### src/rtl/peripheral_gpio_input_filter_pkg.sv
// Defaults shared between the GPIO input conditioning stage and the APB4 GPIO slave.
package peripheral_gpio_pkg;
  localparam int GPIO_PDATA_SIZE = 32;
  localparam int GPIO_SYNC_DEPTH = 3;
  localparam int GPIO_FILTER_LEN = 4;
  localparam int GPIO_PRESCALE_W = 16;
endpackage

### src/rtl/peripheral_gpio_input_filter_if.sv
// Pad, control and status bundle between the GPIO register block and the input filter.
interface peripheral_gpio_input_filter_if
  import peripheral_gpio_pkg::*;
#(
  parameter int PDATA_SIZE = GPIO_PDATA_SIZE,
  parameter int PRESCALE_W = GPIO_PRESCALE_W
);
  logic [PDATA_SIZE-1:0] pad_i;
  logic [PRESCALE_W-1:0] prescale_i;
  logic [PDATA_SIZE-1:0] filter_en_i;
  logic [PDATA_SIZE-1:0] rise_en_i;
  logic [PDATA_SIZE-1:0] fall_en_i;
  logic [PDATA_SIZE-1:0] irq_clr_i;
  logic [PDATA_SIZE-1:0] gpio_o;
  logic [PDATA_SIZE-1:0] rise_o;
  logic [PDATA_SIZE-1:0] fall_o;
  logic [PDATA_SIZE-1:0] irq_pending_o;
  logic                  irq_o;

  modport master (
    output pad_i, prescale_i, filter_en_i, rise_en_i, fall_en_i, irq_clr_i,
    input  gpio_o, rise_o, fall_o, irq_pending_o, irq_o
  );

  modport slave (
    input  pad_i, prescale_i, filter_en_i, rise_en_i, fall_en_i, irq_clr_i,
    output gpio_o, rise_o, fall_o, irq_pending_o, irq_o
  );
endinterface

### src/rtl/peripheral_gpio_filter_bit.sv
// One GPIO bit: synchronizer, tick-sampled glitch filter, stable level and edge pulses.
module peripheral_gpio_filter_bit
  import peripheral_gpio_pkg::*;
#(
  parameter int SYNC_DEPTH = GPIO_SYNC_DEPTH,
  parameter int FILTER_LEN = GPIO_FILTER_LEN
) (
  input  logic PCLK,
  input  logic PRESETn,
  input  logic pad_i,
  input  logic tick_i,
  input  logic filter_en_i,
  output logic gpio_o,
  output logic rise_o,
  output logic fall_o
);
  logic [SYNC_DEPTH-1:0] sync_q;
  logic [FILTER_LEN-1:0] shift_q;
  logic                  stable_q;
  logic                  prev_q;
  logic                  synced;

  assign synced = sync_q[SYNC_DEPTH-1];

  always_ff @(posedge PCLK or negedge PRESETn) begin
    if (!PRESETn) begin
      sync_q   <= '0;
      shift_q  <= '0;
      stable_q <= 1'b0;
      prev_q   <= 1'b0;
    end else begin
      sync_q <= {sync_q[SYNC_DEPTH-2:0], pad_i};
      // Sampling continues in bypass so switching to filtered mode starts from real history.
      if (tick_i) shift_q <= {shift_q[FILTER_LEN-2:0], synced};
      if (!filter_en_i)       stable_q <= synced;
      else if (&shift_q)      stable_q <= 1'b1;
      else if (~|shift_q)     stable_q <= 1'b0;
      prev_q <= stable_q;
    end
  end

  assign gpio_o = stable_q;
  assign rise_o = stable_q & ~prev_q;
  assign fall_o = ~stable_q & prev_q;
endmodule

### src/rtl/peripheral_gpio_input_filter.sv
// GPIO input conditioning: shared sample prescaler, per-bit filters, sticky edge pending flags.
module peripheral_gpio_input_filter
  import peripheral_gpio_pkg::*;
#(
  parameter int PDATA_SIZE = GPIO_PDATA_SIZE,
  parameter int SYNC_DEPTH = GPIO_SYNC_DEPTH,
  parameter int FILTER_LEN = GPIO_FILTER_LEN,
  parameter int PRESCALE_W = GPIO_PRESCALE_W
) (
  input logic PCLK,
  input logic PRESETn,
  peripheral_gpio_input_filter_if.slave bus
);
  logic [PRESCALE_W-1:0] cnt;
  logic                  tick;
  logic [PDATA_SIZE-1:0] gpio;
  logic [PDATA_SIZE-1:0] rise;
  logic [PDATA_SIZE-1:0] fall;
  logic [PDATA_SIZE-1:0] pending_q;

  // >= rather than == so lowering prescale below cnt ticks at once instead of wrapping.
  assign tick = (cnt >= bus.prescale_i);

  always_ff @(posedge PCLK or negedge PRESETn) begin
    if (!PRESETn)  cnt <= '0;
    else if (tick) cnt <= '0;
    else           cnt <= cnt + 1'b1;
  end

  for (genvar i = 0; i < PDATA_SIZE; i++) begin : g_bit
    peripheral_gpio_filter_bit #(
      .SYNC_DEPTH (SYNC_DEPTH),
      .FILTER_LEN (FILTER_LEN)
    ) u_bit (
      .PCLK        (PCLK),
      .PRESETn     (PRESETn),
      .pad_i       (bus.pad_i[i]),
      .tick_i      (tick),
      .filter_en_i (bus.filter_en_i[i]),
      .gpio_o      (gpio[i]),
      .rise_o      (rise[i]),
      .fall_o      (fall[i])
    );
  end

  // Set has priority over clear so an edge arriving with the clear pulse is not lost.
  always_ff @(posedge PCLK or negedge PRESETn) begin
    if (!PRESETn) pending_q <= '0;
    else          pending_q <= (rise & bus.rise_en_i) | (fall & bus.fall_en_i)
                             | (pending_q & ~bus.irq_clr_i);
  end

  assign bus.gpio_o        = gpio;
  assign bus.rise_o        = rise;
  assign bus.fall_o        = fall;
  assign bus.irq_pending_o = pending_q;
  assign bus.irq_o         = |pending_q;
endmodule

### src/flat_wrapper.sv
// flat-port wrapper written by rule: the top's interface ports become plain ports
module peripheral_gpio_input_filter_flat import peripheral_gpio_pkg::*;
#(
  parameter int PDATA_SIZE = GPIO_PDATA_SIZE,
  parameter int SYNC_DEPTH = GPIO_SYNC_DEPTH,
  parameter int FILTER_LEN = GPIO_FILTER_LEN,
  parameter int PRESCALE_W = GPIO_PRESCALE_W
)
  (PCLK, PRESETn, bus_pad_i, bus_prescale_i, bus_filter_en_i, bus_rise_en_i, bus_fall_en_i, bus_irq_clr_i, bus_gpio_o, bus_rise_o, bus_fall_o, bus_irq_pending_o, bus_irq_o);
  peripheral_gpio_input_filter_if #(.PDATA_SIZE(PDATA_SIZE), .PRESCALE_W(PRESCALE_W)) bus_i ();
  input logic PCLK;
  input logic PRESETn;
  input wire logic [$bits(bus_i.pad_i)-1:0] bus_pad_i;
  input wire logic [$bits(bus_i.prescale_i)-1:0] bus_prescale_i;
  input wire logic [$bits(bus_i.filter_en_i)-1:0] bus_filter_en_i;
  input wire logic [$bits(bus_i.rise_en_i)-1:0] bus_rise_en_i;
  input wire logic [$bits(bus_i.fall_en_i)-1:0] bus_fall_en_i;
  input wire logic [$bits(bus_i.irq_clr_i)-1:0] bus_irq_clr_i;
  output wire logic [$bits(bus_i.gpio_o)-1:0] bus_gpio_o;
  output wire logic [$bits(bus_i.rise_o)-1:0] bus_rise_o;
  output wire logic [$bits(bus_i.fall_o)-1:0] bus_fall_o;
  output wire logic [$bits(bus_i.irq_pending_o)-1:0] bus_irq_pending_o;
  output wire logic [$bits(bus_i.irq_o)-1:0] bus_irq_o;
  assign bus_i.pad_i = bus_pad_i;
  assign bus_i.prescale_i = bus_prescale_i;
  assign bus_i.filter_en_i = bus_filter_en_i;
  assign bus_i.rise_en_i = bus_rise_en_i;
  assign bus_i.fall_en_i = bus_fall_en_i;
  assign bus_i.irq_clr_i = bus_irq_clr_i;
  assign bus_gpio_o = bus_i.gpio_o;
  assign bus_rise_o = bus_i.rise_o;
  assign bus_fall_o = bus_i.fall_o;
  assign bus_irq_pending_o = bus_i.irq_pending_o;
  assign bus_irq_o = bus_i.irq_o;
  peripheral_gpio_input_filter #(.PDATA_SIZE(PDATA_SIZE), .SYNC_DEPTH(SYNC_DEPTH), .FILTER_LEN(FILTER_LEN), .PRESCALE_W(PRESCALE_W)) u_core (.PCLK(PCLK), .PRESETn(PRESETn), .bus(bus_i));
endmodule
### config.mk
export PLATFORM = ihp-sg13g2
export DESIGN_NAME = peripheral_gpio_input_filter_flat
export DESIGN_NICKNAME = d
export VERILOG_FILES = /design/src/rtl/peripheral_gpio_input_filter_pkg.sv /design/src/rtl/peripheral_gpio_input_filter_if.sv /design/src/rtl/peripheral_gpio_filter_bit.sv /design/src/rtl/peripheral_gpio_input_filter.sv /design/src/flat_wrapper.sv
export SDC_FILE = /design/constraint.sdc
export NUM_CORES = 1
export LEC_CHECK = 0
export BUFFER_PORTS_ARGS = -buffer_cell sg13g2_buf_4
export CAP_MARGIN = 10
export CELL_PAD_IN_SITES_DETAIL_PLACEMENT = 2
export CELL_PAD_IN_SITES_GLOBAL_PLACEMENT = 2
export CORE_ASPECT_RATIO = 1.25
export CORE_UTILIZATION = 40
export CTS_BUF_LIST = sg13g2_buf_4
export DETAILED_ROUTE_END_ITERATION = 16
export PLACE_DENSITY = 0.93
export REMOVE_ABC_BUFFERS = 1
export SETUP_SLACK_MARGIN = 0.02
export SLEW_MARGIN = 20
export SYNTH_ARGS = -nofsm -noshare
export SYNTH_HDL_FRONTEND = slang
export SYNTH_SLANG_ARGS = --single-unit
### constraint.sdc
create_clock -name PCLK -period 1.6 [get_ports PCLK]
set_input_delay 0.16 -clock PCLK [delete_from_list [all_inputs] [get_ports PCLK]]
set_output_delay 0.16 -clock PCLK [all_outputs]
set_load 0.05 [all_outputs]
==> summary.md, run 1 <==
• finished, violations left — outcome
• setup timing — failing checks
• 3 — number of levels in the clock H-tree
• u_core.bus.irq_pending_o[30] — worst setup path startpoint
• 0.42 ns — clock latency of the later-clocked register in the worst-skew pair
• 0.06 ns — CTS clock-pin slew for the worst setup and hold paths
• 41.5 um — mean routed wirelength per cell
• 0.278 ns — worst-margin pin slew
• sg13g2_dfrbpq_1 — most instantiated flip-flop cell in the synthesis netlist
• 34.8% — area growth from synthesis to layout
• 0.0266 ns — Post-Route Skew
• 10.2% — Total GRT Usage
• 307 — io pins
• 0.0246 mm^2 — Netlist Area Pre-Place
• 521 — Iter 0 DRT Violations
• 10,800 — via count of the first global-routing pass
• 9 — largest net degree at the start of global routing
• 105% — post-route clock period utilization
• bus_rise_en_i[14] — launch point of the worst hold path
• register to output port — category of the critical setup timing path
• 88.9% — Max transition margin
• 0 — number of nets still failing antenna checks after routing
• 0 — DRC violations left
• sg13g2_buf_4 — root buffer cell
• 0.0611 mm^2 — core area
• sg13g2_buf_4 — most common library cell in the layout ignoring fill and taps
• 1 — total of warnings raised by yosys
• input port to register — classification of the worst-slack hold path
• 2020 nW — leakage power
• 0 — Tapcell Cnt
• sg13g2_buf_4 (374), sg13g2_dfrbpq_1 (330), sg13g2_mux2_1 (156), sg13g2_dlygate4sd3_1 (126), sg13g2_inv_1 (101) — leading cell types in the layout, fill and taps excluded
• 1,050 — Cells after Synth
• 1.68 ns — clock period minus final worst setup slack
• 23.5 um^2 — post-synthesis area per instance
• 257 um — Chip Width
• 10,100 — via count
• 0 — Final Max Slew Viols
• 0 — antenna violations before repair
• output port — Crit. End Element
• 2 — maximum fanout count along the critical path
• true — unrepaired setup endpoints after global routing
• 4 — detailed-routing iteration count for the pre-antenna-repair pass
• 533 mW/mm^2 — power per standard cell area
• 0 — antenna diode instance count
• 336 — clock tree sinks
• 0 ns — worst reg-to-reg setup slack
• u_core.g_bit[27].u_bit.shift_q[2] — terminus of the critical flop-to-flop path
• 27.9% — fraction of layout cells with a size suffix above 1
• 30 — synth unique cells
• 3 — Longest Clk Path Bufs
• u_core.bus.irq_pending_o[14] — Hold Path End
• -0.0766 ns — Total Neg Setup Slack
• 336 — Seq cells post-synth
• 0 — count of max-cap constraint violations
• 6.33 — Avg Vias per Cell
• 3 — instance count along the most critical hold path
• 1.44 ns — worst path required time
• 0.00859 V — peak supply drop
• 1 — # setup viols final
• 40.4% — initial standard-cell utilization of the core
• 66.8% — part of the Yosys area used for sequential elements
• 1,738 — net count reported at finish
• -0.0766 ns — Worst Slack Setup Final
• 0.0803 mm^2 — Die Outline Area
• 0 — number of endpoints with negative hold slack in the final report
• 41,400 um — sum of net half-perimeters after detailed placement
• 0 — residual overflow from global routing
• register — CP startpoint kind
• 0.549 — gp weighted congestion
• 66,200 um — drt total wl
• 1.52 ns — Data arrival, critical path
• 10 — cell depth of the worst flop-to-flop path
• 0 — max-fanout violation count
• 306 — Port Buf Inserts
• 312 um — height of the die
• done — clock tree from TritonCTS
• 93,100 um — wire length of the first global-routing pass
• 63 — CTS Buf Count
• u_core.cnt[7] — startpoint of the worst-slack reg-to-reg timing path
• 596 MHz — fmax
• 73 — std cell rows
• 17.7 mW — power consumption
==> metal layers <==
layer	track usage, %	vias up	wire [um]
Metal5	0	-	0
Metal4	0.319	0	1300
Metal3	12.3	164	22600
Metal2	30.1	5054	42300
Metal1	-	4868	-
==> layout make-up <==
class / instances / area, um^2
fillers: 3316 / 27900
inverters: 75 / 408
clock inverters: 33 / 200
repair buffers: 562 / 8650
clock buffers: 65 / 943
multi-input cells: 522 / 6520
flip-flops and latches: 336 / 16500
==> kinds of logic (layout without fill, tap and decap cells) <==
family | count (synthesis) | count (layout) | share of synthesized area [%]
AOI/OAI and AO/OA | 139 | 139 | 5.43
DFF | 336 | 336 | 66.8
and+or+nand+nor | 204 | 204 | 7.96
buffers and inverters | 192 | 735 | 6.86
muxes | 160 | 160 | 11.8
xor gates and xnor gates | 19 | 19 | 1.12
==> worst max path at each step <==
| stage | endpoint | slack [ns] | cells after the start |
|---|---|---|---|
| floorplan | u_core.g_bit[19].u_bit.shift_q[0] | -6.42 | 6 |
| global placement | u_core.g_bit[14].u_bit.shift_q[0] | -0.02 | 10 |
| detailed placement | u_core.g_bit[31].u_bit.shift_q[3] | -0.23 | 11 |
| CTS | bus_irq_o | -0.06 | 6 |
| global route | bus_irq_o | -0.21 | 6 |
| finish | bus_irq_o | -0.08 | 6 |
==> sequential cells by signal (all words and copies together), names as in the netlist <==
signal and flops:
u_core.bus.irq_pending_o 32, u_core.cnt 16, u_core.g_bit.u_bit.gpio_o 32, u_core.g_bit.u_bit.prev_q 32, u_core.g_bit.u_bit.shift_q 128, u_core.g_bit.u_bit.sync_q 96
==> synthesized netlist by cell type, types with 2 or more instances <==
cell,number,area [um^2]
sg13g2_buf_16,7,318
sg13g2_inv_1,75,408
sg13g2_nand2b_1,8,72.6
sg13g2_nand3b_1,4,50.8
sg13g2_nor3_1,3,27.2
sg13g2_nand4_1,9,98.0
sg13g2_a22oi_1,34,369
sg13g2_buf_1,98,711
sg13g2_nand2_1,6,43.5
sg13g2_nor2b_1,37,336
sg13g2_mux2_2,4,79.8
sg13g2_xor2_1,6,87.1
sg13g2_a221oi_1,3,43.5
sg13g2_buf_8,10,236
sg13g2_and2_1,16,145
sg13g2_or2_1,3,27.2
sg13g2_buf_2,2,18.1
sg13g2_nor2_1,35,254
sg13g2_mux2_1,156,2830
sg13g2_or3_1,32,406
sg13g2_nor4_1,9,98.0
sg13g2_o21ai_1,37,336
sg13g2_a21oi_1,65,590
sg13g2_dfrbpq_1,336,16500
sg13g2_nand3_1,37,336
sg13g2_and3_1,2,25.4
sg13g2_xnor2_1,13,189
==> worst max-delay path, cell delays in order, from the launching register on <==
cell	delay, ns
sg13g2_dfrbpq_2	0.20
sg13g2_nor4_2	0.18
sg13g2_buf_2	0.14
sg13g2_nand4_1	0.17
sg13g2_buf_2	0.16
sg13g2_or2_1	0.14
sg13g2_buf_8	0.10
==> timing repair <==
item | in CTS | in global routing
resized for setup | 19 | 56
endpoints found under the setup margin | 14 | 133
hold buffers | 126 | 0
setup buffers | 6 | 20
hold endpoints to repair | 97 | 0
cloned | 0 | 0
pin swaps | 4 | 7
==> stage by stage <==
step | cell area (um^2) | setup slack [ns] | util, % | std cells | hold WS (ns)
global route | 33200 | -0.209 | 54.4 | 1593 | 0.0175
global placement | 28900 | -0.0179 | 47.4 | 1341 | 0.184
finish | 33200 | -0.0766 | 54.4 | 1593 | 0.0150
floorplan | 23400 | -6.42 | - | 933 | 0.184
CTS | 32300 | -0.0633 | 52.9 | 1573 | 0.0265
detailed placement | 28900 | -0.230 | 47.4 | 1343 | 0.185
==> power by group <==
group,switching [mW],total [mW],internal [mW]
combinational,1.01,1.99,0.985
clock,2.12,3.69,1.57
sequential,0.264,12.0,11.7
No activity file was read; power rests on OpenSTA's default activity.
==> run 2: changes to the inputs <==
CORE_UTILIZATION = 43   (was 40)
PLACE_DENSITY = 0.95   (was 0.93)
clock period = 2.17 ns   (was 1.6 ns; I/O delays follow)
==> run 2 against run 1 <==
The flow now finishes without violations. Combinational power is 33% lower. Core utilization is 1.5 points higher. Sequential power is 26% lower. Total power is 27% lower. Via count is 3.5% lower. Die area is 6.1% lower. Global-route usage is 0.41 points higher. First-iteration DRC count is 2.3% lower. Worst hold slack better by 0.018 ns. Cell area is 4.8% lower. Critical path type unchanged.
==> summary.md, run 2 (synthesized netlist as in run 1, its figures left out) <==
• 0.40 ns — delay of the slowest critical-path stage, +0.20 ns
• 28.2% — area growth from synthesis to layout
• 306 — Port Buf Inserts, unchanged
• 9,728 — via count, -3.5%
• 3 — Longest Clk Path Bufs, unchanged
• 3 — instance count along the most critical hold path, unchanged
• 0 — residual overflow from global routing, unchanged
• register to output port — category of the critical setup timing path
• 9 — cell depth of the worst flop-to-flop path, -1
• 0 — number of setup buffers added after CTS, -6
• 3 — number of levels in the clock H-tree, unchanged
• 128 — number of flip-flops in the largest register, unchanged
• 410 mW/mm^2 — power per standard cell area, -23%
• 0.0331 ns — final hold slack, +0.0180 ns
• 3 — maximum fanout count along the critical path, +1
• 0.0565 mm^2 — core area, -7.4%
• 0.00618 V — peak supply drop, -28%
• register — CP startpoint kind
• output port — Crit. End Element
• 0.0282 ns — Post-Route Skew, +0.00165 ns
• 26.1% — fraction of layout cells with a size suffix above 1, -1.8 points
• 40,500 um — sum of net half-perimeters after detailed placement, -2.1%
• complete, no violations — outcome
• 10,400 — via count of the first global-routing pass, -3.4%
• 1,324 — number of placed instances with taps included, -1.4%
• 62,100 um — drt total wl, -6.2%
• u_core.g_bit[0].u_bit.shift_q[3] — terminus of the critical flop-to-flop path
• sg13g2_buf_4 — root buffer cell
• 21,400 um — Metal3 routed WL, -5.2%
• 0.0285 mm^2 — total cell area at the placement stage, -1.5%
• 1,685 — net count reported at finish, -3.0%
• u_core.bus.irq_pending_o[0] — worst setup path startpoint
• 90,600 um — wire length of the first global-routing pass, -2.7%
• 40.2 um — mean routed wirelength per cell, -3.3%
• 89.7% — post-route clock period utilization
• nor4_1 -> nand4_1 -> or2_1 -> buf_4 — cells along the critical path
• 0 — count of max-cap constraint violations, unchanged
• 10.6% — Total GRT Usage, +0.41 points
• 1.95 ns — worst path required time, +0.51 ns
• 6.30 — Avg Vias per Cell, -0.55%
• 0.0316 mm^2 — final non-filler cell area, -4.8%
• 1 — antenna violations before repair, +1
• 1430 um — routed wire length on Metal4, +9.8%
• 1,545 — number of standard cells in the final layout excluding fillers, -3.0%
• 0 — number of nets still failing antenna checks after routing, unchanged
• bus_fall_en_i[2] — launch point of the worst hold path
• 249 um — Chip Width, -3.1%
• done — clock tree from TritonCTS
• 0.06 ns — CTS clock-pin slew for the worst setup and hold paths, about the same
• sg13g2_buf_4 — most common library cell in the layout ignoring fill and taps
• 0 — max-fanout violation count, unchanged
• 0.43 ns — clock latency of the later-clocked register in the worst-skew pair, about the same
• 0 — Final Max Slew Viols, unchanged
• 0 — number of endpoints with negative hold slack in the final report, unchanged
• 5 — detailed-routing iteration count for the pre-antenna-repair pass, +1
• 0.29 ns — worst reg-to-reg setup slack, +0.29 ns
• sg13g2_buf_4 (373), sg13g2_dfrbpq_1 (336), sg13g2_mux2_1 (156), sg13g2_dlygate4sd3_1 (117), sg13g2_inv_1 (99) — leading cell types in the layout, fill and taps excluded
• 514 MHz — fmax
• u_core.g_bit.u_bit.shift_q — Reg with most FFs
• sg13g2_nor4_1 — Critical-path top delay cell
• 0 — Tapcell Cnt, unchanged
• 0.0754 mm^2 — Die Outline Area, -6.1%
• 303 um — height of the die, -3.2%
• false — unrepaired setup endpoints after global routing
• 1.73 ns — Data arrival, critical path, +0.21 ns
• u_core.g_bit.u_bit.shift_q: 128 flops, u_core.g_bit.u_bit.sync_q: 96 flops — Regs by FF count
• 1800 nW — leakage power, -11%
• 509 — Iter 0 DRT Violations, -2.3%
• 55.9% — utilization after layout, +1.5 points
• 70 — std cell rows, -4.1%
• 9 — largest net degree at the start of global routing, unchanged
• 0 — DRC violations left, unchanged
• 307 — io pins, unchanged
• 83.3% — Max transition margin, -5.6 points
• 0.551 — gp weighted congestion, +0.40%
• 0 — # setup viols final, -1
• 64 — CTS Buf Count, +1.6%
• u_core.bus.irq_pending_o[2] — Hold Path End
• 336 — clock tree sinks, unchanged
• 1.95 ns — clock period minus final worst setup slack
• 39,200 um — wl on Metal2, -7.3%
• u_core.cnt[7] — startpoint of the worst-slack reg-to-reg timing path
• 0.418 ns — worst-margin pin slew, +0.139 ns
• input port to register — classification of the worst-slack hold path
• 43.6% — initial standard-cell utilization of the core, +3.2 points
## run 2: cell types whose count changed in the layout (fill, tap and decap cells not counted), sizes merged
cell / previous run / this run
antennanp: 0 / 1
buf: 501 / 456
dlygate4sd3: 126 / 117
inv: 108 / 113
## run 2: through the flow
stage	setup slack (ns)	TNS [ns]	total power [mW]
2_1_floorplan	-5.85	-813.68	9.48
3_3_place_gp	0.388	0	10.0
3_5_place_dp	0.325	0	10.1
4_1_cts	0.236	0	12.9
5_1_grt	0.0259	0	13.3
6_report	0.224	0	12.9
## run 2: worst max-delay path by stage
stage	endpoint	cells after the start
after global routing	bus_irq_o	4
final	bus_irq_o	4
after floorplan	u_core.g_bit[19].u_bit.shift_q[0]	6
after global placement	u_core.g_bit[4].u_bit.shift_q[1]	10
after detailed placement	u_core.g_bit[7].u_bit.shift_q[2]	10
after CTS	bus_irq_o	4
## run 2: timing repair
item / in CTS / in global routing
endpoints found under the hold margin: 93 / 6
hold buffers: 110 / 7
gates resized for setup: 0 / 0
## run 2: area by class of cell
cell class | count | area (um^2)
antenna | 1 | 5.44
fill | 3067 | 24900
clock buffer | 65 | 943
clock inverter | 38 | 243
sequential | 336 | 16500
timing repair buffer | 508 | 7050
inverter | 75 | 408
multi-input combinational | 522 | 6490
## run 2: worst max-delay path: cells and delay by family, from the launching register on
| kind | cells | cell delay (ns) |
|---|---|---|
| and+or+nand+nor | 3 | 0.95 |
| buffers and inverters | 1 | 0.12 |
| DFF | 1 | 0.24 |
## run 2: where the power goes
group,internal (mW),switching (mW)
clock network,1.17,1.57
logic,0.655,0.689
registers,8.66,0.202
total,10.5,2.46
## run 2: per-layer routing
metal | global-route usage (%) | part of all wire, %
Metal5 | 0 | 0
Metal4 | 0.344 | 2.3
Metal3 | 12.9 | 35
Metal2 | 31.2 | 63
==> run 3: changes to the inputs <==
ABC_AREA = 1   (was default)
CORE_UTILIZATION = 40   (was 43)
PLACE_DENSITY = 0.9   (was 0.95)
==> run 3 against run 2 <==
The flow now finishes with violations (fanout limit). Clock skew is 0.0017 ns lower. Worst setup slack better by 0.022 ns. Via count is 25% higher. Total power is 62% higher. Non-clock buffer count is 64 higher. Final cell count is 31% higher. Critical path type is now register to register. Largest cell class unchanged. Highest routed layer unchanged.
==> summary.md, run 3 <==
• register — Crit. End Element
• 4 — number of levels in the clock H-tree, +1
• 0 — residual overflow from global routing, unchanged
• 0 — Tapcell Cnt, unchanged
• done — clock tree from TritonCTS
• 6.02 — Avg Vias per Cell, -4.3%
• 40.4% — initial standard-cell utilization of the core, -3.2 points
• sg13g2_buf_4 (388), sg13g2_nand2_1 (374), sg13g2_dfrbpq_1 (336), sg13g2_nand3_1 (195), sg13g2_inv_1 (146) — leading cell types in the layout, fill and taps excluded
• sg13g2_nand2_1 (374), sg13g2_dfrbpq_1 (336), sg13g2_nand3_1 (195), sg13g2_buf_1 (132), sg13g2_inv_1 (124) — list of most frequent post-synthesis cells
• 53.1% — utilization after layout, -2.8 points
• 13,100 — via count of the first global-routing pass, +26%
• 0 — number of endpoints with negative hold slack in the final report, unchanged
• 19 — number of gates on the worst path with buffers counted, +15
• 77.7% — Max transition margin, -5.6 points
• 0.0334 mm^2 — final non-filler cell area, +5.8%
• u_core.cnt[1] — startpoint of the worst-slack reg-to-reg timing path
• 6.29 mW — total net switching power, +160%
• inv_1 -> nor2_1 -> nor2_1 -> nand2_1 -> nand2_1 -> nand2_1 -> nand2_1 -> nand2_1 -> nand2_1 -> nand2_1 -> nand2_1 -> nand2_1 -> nand2_1 -> nand2_1 -> buf_2 -> buf_1 -> buf_1 -> nand2_1 -> nand2_1 — cells along the critical path
• 12,200 — via count, +25%
• sg13g2_dfrbpq_1 — area leader, netlist
• 27.7% — Comb pwr share, +17 points
• u_core.g_bit[9].u_bit.shift_q[3] — terminus of the critical flop-to-flop path
• 3,750 — filler cell count, +22%
• sg13g2_dfrbpq_1 — most instantiated flip-flop cell in the synthesis netlist
• 628 mW/mm^2 — power per standard cell area, +53%
• 0.0182 V — peak supply drop, +190%
• 75 — CTS Buf Count, +17%
• 11.4% — Total GRT Usage, +0.74 points
• 57.4% — sequential share of power, -11 points
• sg13g2_buf_4 — most common library cell in the layout ignoring fill and taps
• 2.48 ns — worst path required time, +0.53 ns
• 317 um — height of the die, +4.8%
• u_core.g_bit.u_bit.shift_q — Reg with most FFs
• u_core.bus.irq_pending_o[11] — Hold Path End
• 0 — antenna violations before repair, -1
• 108,000 um — wire length of the first global-routing pass, +19%
• 0.05 ns — CTS clock-pin slew for the worst setup and hold paths, about the same
• 15.0% — power share of the clock group, -6.2 points
• 0.25 ns — worst reg-to-reg setup slack, -0.04 ns
• 64.7% — area share of the largest cell type after synthesis, -2.2 points
• 17.2 um^2 — post-synthesis area per instance, -26%
• 0.559 ns — worst-margin pin slew, +0.142 ns
• 0.0826 mm^2 — Die Outline Area, +9.6%
• 2070 nW — leakage power, +15%
• 128 — number of flip-flops in the largest register, unchanged
• 35.6 um — mean routed wirelength per cell, -11%
• 0.45 ns — clock latency of the later-clocked register in the worst-skew pair, +0.02 ns
• sg13g2_buf_4 — root buffer cell
• 0.0630 mm^2 — core area, +11%
• 4 — Buf/Inv on CP, +3
• 30.0% — proportion of total power due to net switching, +11 points
• 336 — clock tree sinks, unchanged
• register to register — category of the critical setup timing path
• 1,780 — number of placed instances with taps included, +34%
• 74 — std cell rows, +5.7%
• 17 — largest net degree at the start of global routing, +8
• 31.3% — area growth from synthesis to layout
• 1,476 — Cells after Synth, +41%
• 0.0265 ns — Post-Route Skew, -0.00170 ns
• 5 — detailed-routing iteration count for the pre-antenna-repair pass, unchanged
• 2,161 — net count reported at finish, +28%
• 0 — # setup viols final, unchanged
• 2,024 — number of standard cells in the final layout excluding fillers, +31%
• false — unrepaired setup endpoints after global routing
• bus_rise_en_i[11] — launch point of the worst hold path
• 0 — count of max-cap constraint violations, unchanged
• 1 — max-fanout violation count, +1
• 0.0255 mm^2 — Netlist Area Pre-Place, +3.3%
• 1.92 ns — clock period minus final worst setup slack, -0.0224 ns
• 261 um — Chip Width, +4.6%
• sg13g2_nand2_1 — crit-path most repeated cell
• simple AND/OR/NAND/NOR gates — largest delay contributor family on the critical path
• input port to register — classification of the worst-slack hold path
• 45,800 um — sum of net half-perimeters after detailed placement, +13%
• 3 — instance count along the most critical hold path, unchanged
• 64.7% — part of the Yosys area used for sequential elements, -2.2 points
• register — CP startpoint kind
• finished, violations left — outcome
• u_core.g_bit.u_bit.shift_q: 128 flops, u_core.g_bit.u_bit.sync_q: 96 flops — Regs by FF count
• 2.23 ns — Data arrival, critical path, +0.50 ns
• sg13g2_nand2_1 — most common cell in the synthesized netlist
• 0 — number of resized instances in the post-cts repair step, unchanged
• sg13g2_dfrbpq_1 (65%), sg13g2_nand2_1 (11%), sg13g2_nand3_1 (6.9%) — top cells by area in the synthesized netlist
• fanout limit — failing checks
• 1 — total of warnings raised by yosys, unchanged
• 88.6% — post-route clock period utilization, -1.0 points
• 520 MHz — fmax, +1.2%
• 3 — Longest Clk Path Bufs, unchanged
• 0.23 ns — delay of the slowest critical-path stage, -0.17 ns
• 0 — antenna diode instance count, -1
• 19 — cell depth of the worst flop-to-flop path, +10
• 0 — Final Max Slew Viols, unchanged
• 72,200 um — drt total wl, +16%
• 306 — Port Buf Inserts, unchanged
• 24 — synth unique cells, -20%
• 8 — maximum fanout count along the critical path, +5
• 307 — io pins, unchanged
• 0.0300 mm^2 — total cell area at the placement stage, +5.1%
• 0 — DRC violations left, unchanged
• 336 — Seq cells post-synth, unchanged
• sg13g2_buf_1 — Critical-path top delay cell
• 0 — number of nets still failing antenna checks after routing, unchanged
• 0.573 — gp weighted congestion, +4.1%
• 14.7 mW — P_int, +40%
• 766 — Iter 0 DRT Violations, +50%
• 21.0% — fraction of layout cells with a size suffix above 1, -5.1 points
• 21.0 mW — power consumption, +62%
run 3: cell count changes in the layout (fill, tap and decap cells not counted), sizes merged, moves of 30 or more:
cell,previous run,this run
inv,113,162
nand3,37,195
buf,456,527
o21ai,37,2
a21oi,65,35
mux2,160,0
nand2b,8,66
nor3,3,48
or3,32,0
nand2,6,375
run 3: power groups by stage:
| stage | clock network [mW] | registers, mW | logic (mW) |
|---|---|---|---|
| floorplan | 0 | 12.4 | 2.52 |
| global placement | 0 | 11.9 | 5.00 |
| detailed placement | 0 | 12.0 | 5.21 |
| CTS | 3.07 | 12.0 | 5.67 |
| global route | 3.43 | 12.2 | 6.23 |
| finish | 3.14 | 12.0 | 5.81 |
run 3: worst max-delay path by stage:
| stage | startpoint | endpoint | slack, ns |
|---|---|---|---|
| 4_1_cts | u_core.bus.irq_pending_o[0] | bus_irq_o | 0.23 |
| 3_5_place_dp | bus_prescale_i[1] | u_core.g_bit[8].u_bit.shift_q[2] | 0.29 |
| 2_1_floorplan | bus_prescale_i[15] | u_core.cnt[10] | -4.27 |
| 5_1_grt | u_core.cnt[0] | u_core.g_bit[4].u_bit.shift_q[3] | 0.03 |
| 6_report | u_core.cnt[1] | u_core.g_bit[9].u_bit.shift_q[3] | 0.25 |
| 3_3_place_gp | bus_prescale_i[2] | u_core.g_bit[9].u_bit.shift_q[3] | 0.39 |
run 3: layout make-up:
type	count	area [um^2]	share of cell area, %
Clock buffer	81	1180	3.52
Timing Repair Buffer	572	7610	22.8
Sequential cell	336	16500	49.2
Clock inverter	37	243	0.727
Inverter	125	682	2.04
Multi-Input combinational cell	873	7260	21.7
run 3: what timing repair did:
action,CTS,global route
hold endpoints to repair,95,0
hold buffers,126,0
setup buffers,0,0
setup endpoints to repair,0,0
run 3: layer usage:
layer,vias to the layer above,GRT usage [%],routed length (um)
Metal1,6007,-,-
Metal2,5998,33.7,45100
Metal3,188,13.9,25600
Metal4,0,0.124,1440
Metal5,-,0,0
run 3: stage by stage:
stage	worst slack, ns	hold slack [ns]	setup TNS (ns)
2_1_floorplan	-4.27	0.184	-597.28
3_3_place_gp	0.387	0.184	0
3_5_place_dp	0.290	0.185	0
4_1_cts	0.231	0.0332	0
5_1_grt	0.0326	0.0185	0
6_report	0.246	0.0623	0
run 3: kinds of logic (layout without fill, tap and decap cells):
logic type | after synthesis | count (layout) | synth area share [%]
simple gates | 796 | 796 | 25.5
flops | 336 | 336 | 64.7
buf+inv | 267 | 815 | 6.82
compound gates | 76 | 76 | 3.00
xor+xnor | 1 | 1 | 0.0570
run 3: worst min-delay path: cells and delay by family:
family	cells	cell delay (ns)
buffers and inverters	1	0.06
and+or+nand+nor	2	0.16
